$ cat src/rtl/seg7_pkg.sv
// Shared constants, font table and conversion FSM states for the
// multiplexed 7-segment display driver.
package seg7_pkg;

   localparam logic [7:0] SEG_BLANK = 8'hFF;
   localparam logic [7:0] SEG_DASH  = 8'hFE;

   typedef enum logic [1:0] {
      IDLE   = 2'd0,
      SHIFT  = 2'd1,
      COMMIT = 2'd2
   } conv_state_t;

   // Active-low {dp,a,b,c,d,e,f,g}; dp is always dark, non-decimal codes blank.
   function automatic logic [7:0] font(input logic [3:0] d);
      case (d)
         4'd0:    font = 8'h81;
         4'd1:    font = 8'hCF;
         4'd2:    font = 8'h92;
         4'd3:    font = 8'h86;
         4'd4:    font = 8'hCC;
         4'd5:    font = 8'hA4;
         4'd6:    font = 8'hA0;
         4'd7:    font = 8'h8F;
         4'd8:    font = 8'h80;
         4'd9:    font = 8'h84;
         default: font = SEG_BLANK;
      endcase
   endfunction

   function automatic logic [63:0] pow10(input int n);
      logic [63:0] r;
      r = 64'd1;
      for (int i = 0; i < n; i++) r = r * 64'd10;
      return r;
   endfunction

endpackage

$ cat src/rtl/seg7_scan_display_bin2bcd_seq.sv
// Iterative double-dabble converter: one add-3/shift step per cycle, a
// one-cycle COMMIT strobe at the end, and an over-range flag.
module bin2bcd_seq
   import seg7_pkg::*;
#(
   parameter int VALUE_W = 14,
   parameter int DIGITS  = 4
) (
   input  logic                  clk,
   input  logic                  rst,
   input  logic                  start,
   input  logic                  abort,
   input  logic [VALUE_W-1:0]    value,
   output logic                  busy,
   output logic                  done,
   output logic                  over,
   output logic [4*DIGITS-1:0]   bcd
);

   localparam int              CW      = $clog2(VALUE_W + 1);
   localparam logic [CW-1:0]   CNT_END = CW'(VALUE_W - 1);
   localparam logic [63:0]     MAX_VAL = pow10(DIGITS) - 64'd1;

   conv_state_t         state;
   logic [VALUE_W-1:0]  sr;
   logic [CW-1:0]       cnt;
   logic [4*DIGITS-1:0] adj;

   always_comb begin
      adj = bcd;
      for (int i = 0; i < DIGITS; i++)
         if (bcd[4*i +: 4] >= 4'd5) adj[4*i +: 4] = bcd[4*i +: 4] + 4'd3;
   end

   // Abort from the raw path overrides everything, including COMMIT.
   always_ff @(posedge clk or posedge rst) begin
      if (rst) begin
         state <= IDLE;
         sr    <= '0;
         cnt   <= '0;
         bcd   <= '0;
         over  <= 1'b0;
      end else if (abort) begin
         state <= IDLE;
      end else begin
         case (state)
            IDLE: if (start) begin
               sr    <= value;
               bcd   <= '0;
               cnt   <= '0;
               over  <= 64'(value) > MAX_VAL;
               state <= SHIFT;
            end
            SHIFT: begin
               {bcd, sr} <= {adj, sr} << 1;
               cnt       <= cnt + 1'b1;
               if (cnt == CNT_END) state <= COMMIT;
            end
            COMMIT:  state <= IDLE;
            default: state <= IDLE;
         endcase
      end
   end

   assign busy = (state != IDLE);
   assign done = (state == COMMIT);

endmodule

$ cat src/rtl/seg7_scan_display.sv
// Multiplexed common-anode 7-segment driver: numeric (via double-dabble)
// or raw display content, with blanking, blinking and scan dead-time.
module seg7_scan_display
   import seg7_pkg::*;
#(
   parameter int DIGITS      = 4,
   parameter int VALUE_W     = 14,
   parameter int REFRESH_DIV = 250000,
   parameter int BLINK_DIV   = 16666667,
   parameter int LZB         = 1
) (
   input  logic                  clk,
   input  logic                  rst,
   input  logic [VALUE_W-1:0]    value_in,
   input  logic                  load,
   input  logic [8*DIGITS-1:0]   raw_in,
   input  logic                  raw_load,
   input  logic [DIGITS-1:0]     blink_mask,
   output logic                  busy,
   output logic [7:0]            seg,
   output logic [DIGITS-1:0]     en
);

   localparam int              RW       = $clog2(REFRESH_DIV + 1);
   localparam int              BW       = $clog2(BLINK_DIV + 1);
   localparam int              IW       = $clog2(DIGITS);
   localparam logic [RW-1:0]   R_LAST   = RW'(REFRESH_DIV - 1);
   localparam logic [BW-1:0]   B_LAST   = BW'(BLINK_DIV - 1);
   localparam logic [IW-1:0]   IDX_LAST = IW'(DIGITS - 1);
   localparam logic [DIGITS-1:0] EN_ONE = {{(DIGITS-1){1'b0}}, 1'b1};

   logic [RW-1:0]            rcnt;
   logic [BW-1:0]            bcnt;
   logic [IW-1:0]            idx;
   logic                     blink_on;
   logic                     scan_tc, blink_tc;
   logic                     done, over, lz_seen;
   logic [4*DIGITS-1:0]      bcd;
   logic [DIGITS-1:0][7:0]   disp, enc;

   bin2bcd_seq #(.VALUE_W(VALUE_W), .DIGITS(DIGITS)) u_conv (
      .clk   (clk),
      .rst   (rst),
      .start (load & ~raw_load),
      .abort (raw_load),
      .value (value_in),
      .busy  (busy),
      .done  (done),
      .over  (over),
      .bcd   (bcd)
   );

   // Scan from the top digit down so blanking stops at the first non-zero digit.
   always_comb begin
      enc     = '1;
      lz_seen = 1'b0;
      for (int k = DIGITS - 1; k >= 0; k--) begin
         if (bcd[4*k +: 4] != 4'd0) lz_seen = 1'b1;
         if (over)                                enc[k] = SEG_DASH;
         else if (LZB != 0 && !lz_seen && k != 0) enc[k] = SEG_BLANK;
         else                                     enc[k] = font(bcd[4*k +: 4]);
      end
   end

   assign scan_tc  = (rcnt == R_LAST);
   assign blink_tc = (bcnt == B_LAST);

   always_ff @(posedge clk or posedge rst) begin
      if (rst) begin
         rcnt     <= '0;
         bcnt     <= '0;
         idx      <= '0;
         blink_on <= 1'b1;
         disp     <= {DIGITS{SEG_BLANK}};
      end else begin
         rcnt <= scan_tc ? '0 : rcnt + 1'b1;
         bcnt <= blink_tc ? '0 : bcnt + 1'b1;
         if (scan_tc)  idx      <= (idx == IDX_LAST) ? '0 : idx + 1'b1;
         if (blink_tc) blink_on <= ~blink_on;
         if (raw_load)  disp <= raw_in;
         else if (done) disp <= enc;
      end
   end

   // Terminal-count cycle is dead time: all digits off while the index moves.
   always_ff @(posedge clk or posedge rst) begin
      if (rst) begin
         en  <= '1;
         seg <= SEG_BLANK;
      end else if (scan_tc) begin
         en  <= '1;
         seg <= SEG_BLANK;
      end else begin
         en  <= ~(EN_ONE << idx);
         seg <= (!blink_on && blink_mask[idx]) ? SEG_BLANK : disp[idx];
      end
   end

endmodule

$ cat config.mk
export PLATFORM = ihp-sg13g2
export DESIGN_NAME = seg7_scan_display
export DESIGN_NICKNAME = d
export VERILOG_FILES = /design/src/rtl/seg7_pkg.sv /design/src/rtl/seg7_scan_display_bin2bcd_seq.sv /design/src/rtl/seg7_scan_display.sv
export SDC_FILE = /design/constraint.sdc
export NUM_CORES = 1
export LEC_CHECK = 0
export BUFFER_PORTS_ARGS = -buffer_cell sg13g2_buf_2
export CORE_MARGIN = 25
export CORE_UTILIZATION = 33
export DETAILED_ROUTE_END_ITERATION = 10
export GPL_ROUTABILITY_DRIVEN = 0
export GPL_TIMING_DRIVEN = 1
export PLACE_DENSITY_LB_ADDON = 0.25
export REMOVE_ABC_BUFFERS = 1
export SKIP_LAST_GASP = 1
export SYNTH_ARGS = -nofsm -noshare
export SYNTH_HDL_FRONTEND = slang
export SYNTH_SLANG_ARGS = --single-unit
export TNS_END_PERCENT = 1
$ cat constraint.sdc
create_clock -name clk -period 2.56 [get_ports clk]
set_clock_uncertainty 0.1 [all_clocks]
set_input_delay 0.128 -clock clk [delete_from_list [all_inputs] [get_ports clk]]
set_output_delay 0.128 -clock clk [all_outputs]
set_load 0.005 [all_outputs]
==> out/metrics.cfg, run 1 <==
[flow_run]
max_cap_violations=0

[setup_path]
startpoint=bcnt[0]$_DFF_PP0_
critPathMaxFanout=7
endpoint=bcnt[21]$_DFF_PP0_
reg2regPathDepth=5
critPathLaunchType=flop
timing.rr.end=bcnt[21]$_DFF_PP0_
critPathRequiredTime_ns=2.70
crit_type=reg -> reg
path_common_cell=nand4_1
cp_data_arrival_time_ns=1.77
crit_chain=nand4_1, nor4_2, nand4_1, xor2_1, nor2_2
r2r_slack_ns=0.93
reg2reg_from=bcnt[0]$_DFF_PP0_
max_stage_delay_ns=0.40
cpMaxStageDelayCell=nand4_1
crit_path_end_kind=flop

[yosys]
yosysWarningCount=1
synthTopCellsByArea=dfrbpq_1, o21ai_1, mux2_1, xnor2_1, nor2_1
synth.avg_cell_area_um2=16.8
syn_area_um2=12300
synth_top_area_frac=0.502
ys_ff_latch=126
ys_types=33
seq_area_frac_synth=0.502
synthCells=731
synth_area_leader_cell=dfrbpq_1

[global_routing]
antenna_found_initial=0
grt_remaining_overflow=0
grt_max_degree=17
grt_pass1_wl_um=37400
grt_usage=0.0551
grt_pass1_vias=5703

[timing]
hold_violations=0
drv_fanout=1
min_period_ns=1.63
period_share=0.635
finalSetupViolCount=0
fmax_mhz=615
worst_slew_pin_slew_ns=0.427
layout_setup_ws_ns=0.934
rsz0062_at_grt=no
drv_slew=0
hold_ws_ns=0.0296
slew_headroom=0.830

[cts]
clockRootBuffer=buf_8
cts_setup_buffers=0
path_clk_slew_ns=0.02
numCtsBuffers=49
clk_latency_ns=0.37
clk_path_buf_depth=3
cts_tree=done
cts.sinks=126
htreeDepth=5

[final_layout]
utilization=0.419
stdcell_area_um2=15200
stdcell_count=905
syn2layout_area_growth_pct=23.9
layout-drive-gt1-share=0.134
layout.nets=959
nFillCells=2194
diodes=0

[placement]
place_area_um2=12900
port_buffers=66
pre_cts_slack_ns=0.943
hpwlAfterDp_um=18100
placed_cells=802

[die]
nWellTaps=0
io_pins=67
start_util=0.338
dieArea_um2=59100
die_h_um=243
die_w_um=243
core_area_um2=36400
rows=50

[outcome]
run_status=finished, violations left
failed_checks=max-fanout violations

[routing]
vias=5456
drc=0
dr.pass1.iters=5
wirelength_um=24000
drtIter0Drc=243
vias_per_cell=6.03
wl_per_cell_um=26.5
ant_nets=0

[power]
power_frac_comb=0.065
p_per_area_nw_per_um2=381
ir_drop_v=0.00447
swShare=0.165
clkPwrFrac=0.444
switchingPower_uw=959
leakage_nw=1430
p_int_mw=4.85
power_frac_seq=0.491

[hold_path]
hp-class=in -> reg

-- Yosys cell counts --
cell and n:
nor2_2 1, nor3_2 1, mux2_1 26, nand2b_1 24, nand3b_1 4, and4_1 1
mux4_1 9, a221oi_1 14, nor4_1 9, or3_1 1, nand4_1 21, xnor2_1 30
o21ai_1 66, nand2_1 45, buf_8 1, nor4_2 4, inv_1 44, xor2_1 17
dfrbpq_1 126, nor3_1 20, and3_1 3, buf_2 15, and2_1 14, a21o_1 6
buf_1 48, a22oi_1 19, a21oi_1 41, or2_1 14, nand3_1 22, nor2_1 56
nor2b_1 25, or4_1 2, buf_4 2
-- sequential cells by signal, indices dropped and copies added (netlist names) --
register	flops
disp	32
bcnt	24
rcnt	18
u_conv.bcd	16
u_conv.sr	14
seg	8
en	4
u_conv.cnt	4
idx	2
u_conv.state	2
blink_on	1
u_conv.over	1
-- logic make-up (layout without fill, tap and decap cells) --
kind of cell / after synthesis / count (layout) / synth area share
AND/OR/NAND/NOR: 267 / 267 / 0.195
AO/OA/AOI/OAI: 146 / 146 / 0.118
flip-flops: 126 / 126 / 0.502
buffers and inverters: 110 / 284 / 0.0631
XOR/XNOR: 47 / 47 / 0.0555
multiplexers: 35 / 35 / 0.0662
-- timing repair --
item / CTS / global route
hold buffers: 52 / 0
endpoints found under the hold margin: 49 / 0
resized for setup: 0 / 0
-- through the flow --
step	total power [mW]	setup TNS, ns
after floorplan	3.08	-3.96
after detailed placement	3.20	0
after global routing	6.01	0
after CTS	5.85	0
final	5.81	0
after global placement	3.20	0
-- power groups by stage --
stage / Clock [mW] / Sequential, mW / Combinational, mW
detailed placement: 0 / 2.87 / 0.329
floorplan: 0 / 2.88 / 0.199
finish: 2.58 / 2.86 / 0.377
global placement: 0 / 2.88 / 0.326
CTS: 2.62 / 2.86 / 0.381
global route: 2.72 / 2.87 / 0.420
-- cells in the final DEF, fill, tap and decap left out --
master           n
buf_16          16
nor3_2           1
and3_1           3
nand2b_1        24
nor4_2           4
nor2b_1         25
inv_1           46
dfrbpq_1       126
nand3b_1         4
mux2_1          26
and2_1          14
nor3_1          20
or4_1            2
xor2_1          17
mux4_1           9
nand4_1         21
xnor2_1         30
a22oi_1         19
and4_1           1
nor2_2           1
a21oi_1         41
nand2_1         45
buf_1           71
buf_2           66
or3_1            1
a221oi_1        14
o21ai_1         66
a21o_1           6
buf_8           33
nor2_1          56
nand3_1         22
or2_1           14
nor4_1           9
dlygate4sd3_1   52
-- metal layers --
| layer | vias up | routed length [um] | track usage | part of all wire |
|---|---|---|---|---|
| Metal5 | - | 0 | 0 | 0 |
| Metal1 | 2978 | - | - | - |
| Metal3 | 45 | 10400 | 0.0890 | 0.44 |
| Metal2 | 2433 | 13200 | 0.136 | 0.55 |
| Metal4 | 0 | 331 | 0.0000740 | 0.014 |
-- layout make-up --
cell class / instances / area, um2 / area share
Clock buffer: 49 / 1500 / 0.0987
Clock inverter: 2 / 10.9 / 0.000714
Inverter: 44 / 240 / 0.0157
Multi-Input combinational cell: 495 / 5350 / 0.351
Sequential cell: 126 / 6170 / 0.405
Timing Repair Buffer: 189 / 1960 / 0.129
-- worst min-delay path by stage --
stage / from / to / slack (ns) / cells past startpoint
after floorplan: raw_load / disp[14]$_DFFE_PP1P_ / 0.10 / 1
after global placement: raw_in[25] / disp[25]$_DFFE_PP1P_ / 0.17 / 2
after detailed placement: raw_in[2] / disp[2]$_DFFE_PP1P_ / 0.17 / 2
after CTS: raw_load / disp[3]$_DFFE_PP1P_ / 0.02 / 3
after global routing: raw_load / disp[3]$_DFFE_PP1P_ / 0.04 / 3
final: raw_load / disp[3]$_DFFE_PP1P_ / 0.03 / 3
-- worst max-delay path: cells and delay by family (launching register included) --
kind          cells  cell delay, ns
xor+xnor          1            0.14
flops             1            0.23
simple gates      4            1.04
Power figures use the tool's default switching activity.
==> run 2: changes to the inputs <==
==> constraint.sdc (replaced) <==
create_clock -name clk -period 1.63 [get_ports clk]
set_clock_uncertainty 0.1 [all_clocks]
set_input_delay 0.0815 -clock clk [delete_from_list [all_inputs] [get_ports clk]]
set_output_delay 0.0815 -clock clk [all_outputs]
set_load 0.005 [all_outputs]
==> out/metrics.cfg, run 2 (same netlist as run 1, synthesis figures left out) <==
[outcome]
run_status=finished, violations left
failed_checks=max-fanout violations

[routing]
wl_metal4_um=473
vias=5559
wirelength_um=24300
dr.pass1.iters=4
metal2_length_um=13000
ant_nets=0
metal3RoutedLength_um=10800
drtIter0Drc=219
drc=0
wl_per_cell_um=26.2
vias_per_cell=6.02

[final_layout]
layout-drive-gt1-share=0.136
largest_register_ffs=32
diodes=0
largest-register=disp
reg_top3=disp (32), bcnt (24), rcnt (18)
final_cell_mix=dfrbpq_1, buf_1, buf_2
syn2layout_area_growth_pct=25.1
layout.nets=978
final_common_cell=dfrbpq_1
stdcell_area_um2=15400
utilization=0.423
nFillCells=2238

[setup_path]
critPathLaunchType=flop
cp_data_arrival_time_ns=1.55
critPathRequiredTime_ns=1.78
path_common_cell=nand4_1
max_stage_delay_ns=0.35
crit_type=reg -> reg
cpMaxStageDelayCell=nor4_2
crit_chain=nand4_1, nor4_2, nand4_1, xor2_1, nor2_2
critPathMaxFanout=6
reg2reg_from=bcnt[0]$_DFF_PP0_
crit_path_end_kind=flop
startpoint=bcnt[0]$_DFF_PP0_

[die]
dieArea_um2=59100
io_pins=67
rows=50
nWellTaps=0
core_area_um2=36400
start_util=0.338
die_w_um=243
die_h_um=243

[timing]
rsz0062_at_grt=no
drv_slew=0
worst_slew_pin_slew_ns=0.352
layout_setup_ws_ns=0.228
period_share=0.860
hold_violations=0
finalSetupViolCount=0
min_period_ns=1.40
fmax_mhz=713
slew_headroom=0.860
drv_fanout=1

[cts]
cts_setup_buffers=0
ctsResizeCount=0
cts.sinks=126
clk_path_buf_depth=3
htreeDepth=5
clk_latency_ns=0.37
cts_tree=done
clockRootBuffer=buf_8
numCtsBuffers=49
path_clk_slew_ns=0.02

[global_routing]
grt_pass1_vias=5890
antenna_found_initial=0
grt_usage=0.0558
grt_pass1_wl_um=38100
grt_remaining_overflow=0
grt_max_degree=17

[placement]
place_area_um2=13000
hpwlAfterDp_um=18500
pre_cts_slack_ns=0.207
port_buffers=66

[power]
power_mw=9.15
leakage_nw=1410
p_per_area_nw_per_um2=595
ir_drop_v=0.00687

[flow_run]
max_cap_violations=0

[hold_path]
hp-class=in -> async

## run 2: repair_timing
item | in CTS | in global routing
hold buffers | 53 | 0
setup endpoints to repair | 0 | 1
endpoints found under the hold margin | 51 | 0
## run 2: layer usage
layer	GRT usage	part of all wire
Metal5	0	0
Metal4	0.000666	0.020
Metal3	0.0905	0.44
Metal2	0.137	0.54
## run 2: worst paths after layout
kind | to | slack [ns] | cells past startpoint
min in group clk | disp[2]$_DFFE_PP1P_ | 0.12 | 3
worst max-delay path | bcnt[21]$_DFF_PP0_ | 0.23 | 5
max in group asynchronous | rcnt[9]$_DFF_PP0_ | 0.93 | 4
worst max register to register | bcnt[21]$_DFF_PP0_ | 0.23 | 5
worst min register to register | blink_on$_DFFE_PP1P_ | 0.19 | 1
worst min-delay path | disp[29]$_DFFE_PP1P_ | 0.06 | 3
## run 2: critical path: cells and delay by family (launching register included)
| kind | cells | cell delay [ns] |
|---|---|---|
| flops | 1 | 0.23 |
| simple gates | 4 | 0.81 |
| xor+xnor | 1 | 0.14 |
## run 2: final cells by class
class                           count  area [um2]  area share
Clock buffer                       49        1500      0.0977
Clock inverter                      2        10.9    0.000707
Inverter                           44         240      0.0156
Multi-Input combinational cell    495        5350       0.348
Sequential cell                   126        6170       0.401
Timing Repair Buffer              208        2120       0.137
## run 2: power by group
| part | internal [mW] | switching, mW | total, mW |
|---|---|---|---|
| registers | 4.39 | 0.0936 | 4.49 |
| logic | 0.326 | 0.277 | 0.603 |
| clock network | 2.91 | 1.16 | 4.06 |
| total | 7.63 | 1.53 | 9.15 |
## run 2: stage by stage
| step | std cells | hold slack, ns | setup TNS (ns) |
|---|---|---|---|
| final | 924 | 0.0642 | 0 |
| after global routing | 924 | 0.0915 | 0 |
| after CTS | 925 | 0.0595 | 0 |
| after detailed placement | 821 | 0.127 | 0 |
| after global placement | 821 | 0.121 | 0 |
| after floorplan | 665 | 0.0539 | -115.29 |
==> run 3: changes to the inputs <==
--- a/config.mk
+++ b/config.mk
@@ -5,10 +5,11 @@
 export SDC_FILE = /design/constraint.sdc
 export NUM_CORES = 1
 export LEC_CHECK = 0
-export BUFFER_PORTS_ARGS = -buffer_cell sg13g2_buf_2
 export CORE_MARGIN = 25
 export CORE_UTILIZATION = 33
+export CTS_CLUSTER_DIAMETER = 200
 export DETAILED_ROUTE_END_ITERATION = 10
+export DONT_BUFFER_PORTS = 1
 export GPL_ROUTABILITY_DRIVEN = 0
 export GPL_TIMING_DRIVEN = 1
 export PLACE_DENSITY_LB_ADDON = 0.25
==> constraint.sdc (replaced) <==
create_clock -name clk -period 1.56 [get_ports clk]
set_clock_uncertainty 0.1 [all_clocks]
set_input_delay 0.078 -clock clk [delete_from_list [all_inputs] [get_ports clk]]
set_output_delay 0.078 -clock clk [all_outputs]
set_load 0.005 [all_outputs]
==> out/metrics.cfg, run 3 (same netlist as run 1, synthesis figures left out) <==
[outcome]
run_status=finished, violations left
failed_checks=negative hold slack, max-fanout violations

[power]
leakage_nw=1420
p_per_area_nw_per_um2=625
ir_drop_v=0.0211

[timing]
slew_headroom=0.869
drv_fanout=1
finalSetupViolCount=0
hold_violations=3
worst_slew_pin_slew_ns=0.327
drv_slew=0
fin_tns_setup_ns=0
period_share=0.988
fmax_mhz=649
rsz0062_at_grt=yes
hold_ws_ns=-0.0370
min_period_ns=1.54

[setup_path]
crit_path_end_kind=flop
critPathRequiredTime_ns=1.71
critPathLaunchType=flop
r2r_slack_ns=0.02
reg2regPathDepth=7
crit_chain=or4_1, buf_1, nor4_2, nor4_1, o21ai_1, a22oi_1, dlygate4sd3_1
critPathMaxFanout=6
crit_type=reg -> reg
timing.rr.end=disp[21]$_DFFE_PP1P_
reg2reg_from=u_conv.bcd[13]$_DFFE_PP0P_
max_stage_delay_ns=0.39
cpMaxStageDelayCell=dlygate4sd3_1
cp_data_arrival_time_ns=1.69

[routing]
vias_per_cell=6.41
vias=5706
drc=0
wirelength_um=26500
drtIter0Drc=343
ant_nets=0
wl_per_cell_um=29.8
dr.pass1.iters=4

[final_layout]
nFillCells=2203
largest-register=disp
layout.nets=944
syn2layout_area_growth_pct=25.2
seqCellArea_um2=6180
final_common_cell=dfrbpq_1
largest_register_ffs=32
reg_top3=disp (32), bcnt (24), rcnt (18)
diodes=0
layout-drive-gt1-share=0.0820
stdcell_count=890
final_cell_mix=dfrbpq_1, dlygate4sd3_1, buf_1
multiInputGateArea_um2=5370

[cts]
numCtsBuffers=49
cts_tree=done
clockRootBuffer=buf_8
clk_path_buf_depth=3
cts.sinks=126
htreeDepth=5
clk_latency_ns=0.37
path_clk_slew_ns=0.03

[hold_path]
hp-class=in -> reg
hold_depth=5
hold_end=u_conv.bcd[13]$_DFFE_PP0P_
hp-start=raw_load

[global_routing]
grt_usage=0.0604
grt_pass1_wl_um=40800
antenna_found_initial=0
grt_remaining_overflow=0
grt_pass1_vias=5891
grt_max_degree=40

[die]
nWellTaps=0
rows=50
die_w_um=243
start_util=0.338
io_pins=67
die_h_um=243
dieArea_um2=59100
core_area_um2=36400

[placement]
hpwlAfterDp_um=19200
placed_cells=749
port_buffers=0

[flow_run]
max_cap_violations=0

[run 3: cell types whose count changed in the layout (fill, tap and decap cells not counted), sizes merged]
cell | previous run | this run
buf | 205 | 141
dlygate4sd3 | 52 | 82
[run 3: worst max path at each step]
stage	start	to
CTS	u_conv.state[1]$_DFFE_PP0P_	disp[25]$_DFFE_PP1P_
floorplan	rst	bcnt[0]$_DFF_PP0_
global placement	bcnt[16]$_DFF_PP0_	bcnt[14]$_DFF_PP0_
global route	u_conv.bcd[13]$_DFFE_PP0P_	disp[21]$_DFFE_PP1P_
detailed placement	bcnt[1]$_DFF_PP0_	bcnt[17]$_DFF_PP0_
finish	u_conv.bcd[13]$_DFFE_PP0P_	disp[21]$_DFFE_PP1P_
[run 3: worst max-delay path: cells and delay by family (launching register included)]
kind | cells | cell delay [ns]
compound gates | 2 | 0.17
buf+inv | 2 | 0.49
flops | 1 | 0.20
simple gates | 3 | 0.46
[run 3: timing repair]
item,in CTS,in global routing
setup endpoints to repair,0,21
setup buffers,0,3
gates resized for setup,0,8
hold endpoints to repair,56,0
hold buffers,82,0
[run 3: through the flow]
step	worst slack, ns	instance area, um2	power (mW)	hold WS (ns)	util
6_report	0.0181	15400	9.63	-0.0370	0.423
3_5_place_dp	0.194	12500	5.22	0.0593	0.343
2_1_floorplan	-0.981	11800	5.05	0.0504	-
5_1_grt	-0.0509	15400	9.93	0.0281	0.423
3_3_place_gp	0.224	12500	5.20	0.0591	0.342
4_1_cts	0.0176	15300	9.67	0.00869	0.421
[run 3: area by class of cell]
type                       instances  share of cell area
clock buffer                      49              0.0977
multi-input combinational        495               0.348
inverter                          44              0.0156
clock inverter                     2            0.000707
timing repair buffer             174               0.137
sequential                       126               0.401
[run 3: power breakdown]
group          total, mW  internal [mW]  switching (mW)
sequential          4.69           4.59           0.102
clock               4.28           3.04            1.24
combinational      0.655          0.368           0.287
total               9.63           8.00            1.63
[run 3: metal layers]
layer | GRT usage | routed length, um | part of all wire
Metal2 | 0.154 | 14100 | 0.53
Metal5 | 0 | 0 | 0
Metal4 | 0.00104 | 825 | 0.031
Metal3 | 0.0929 | 11500 | 0.44
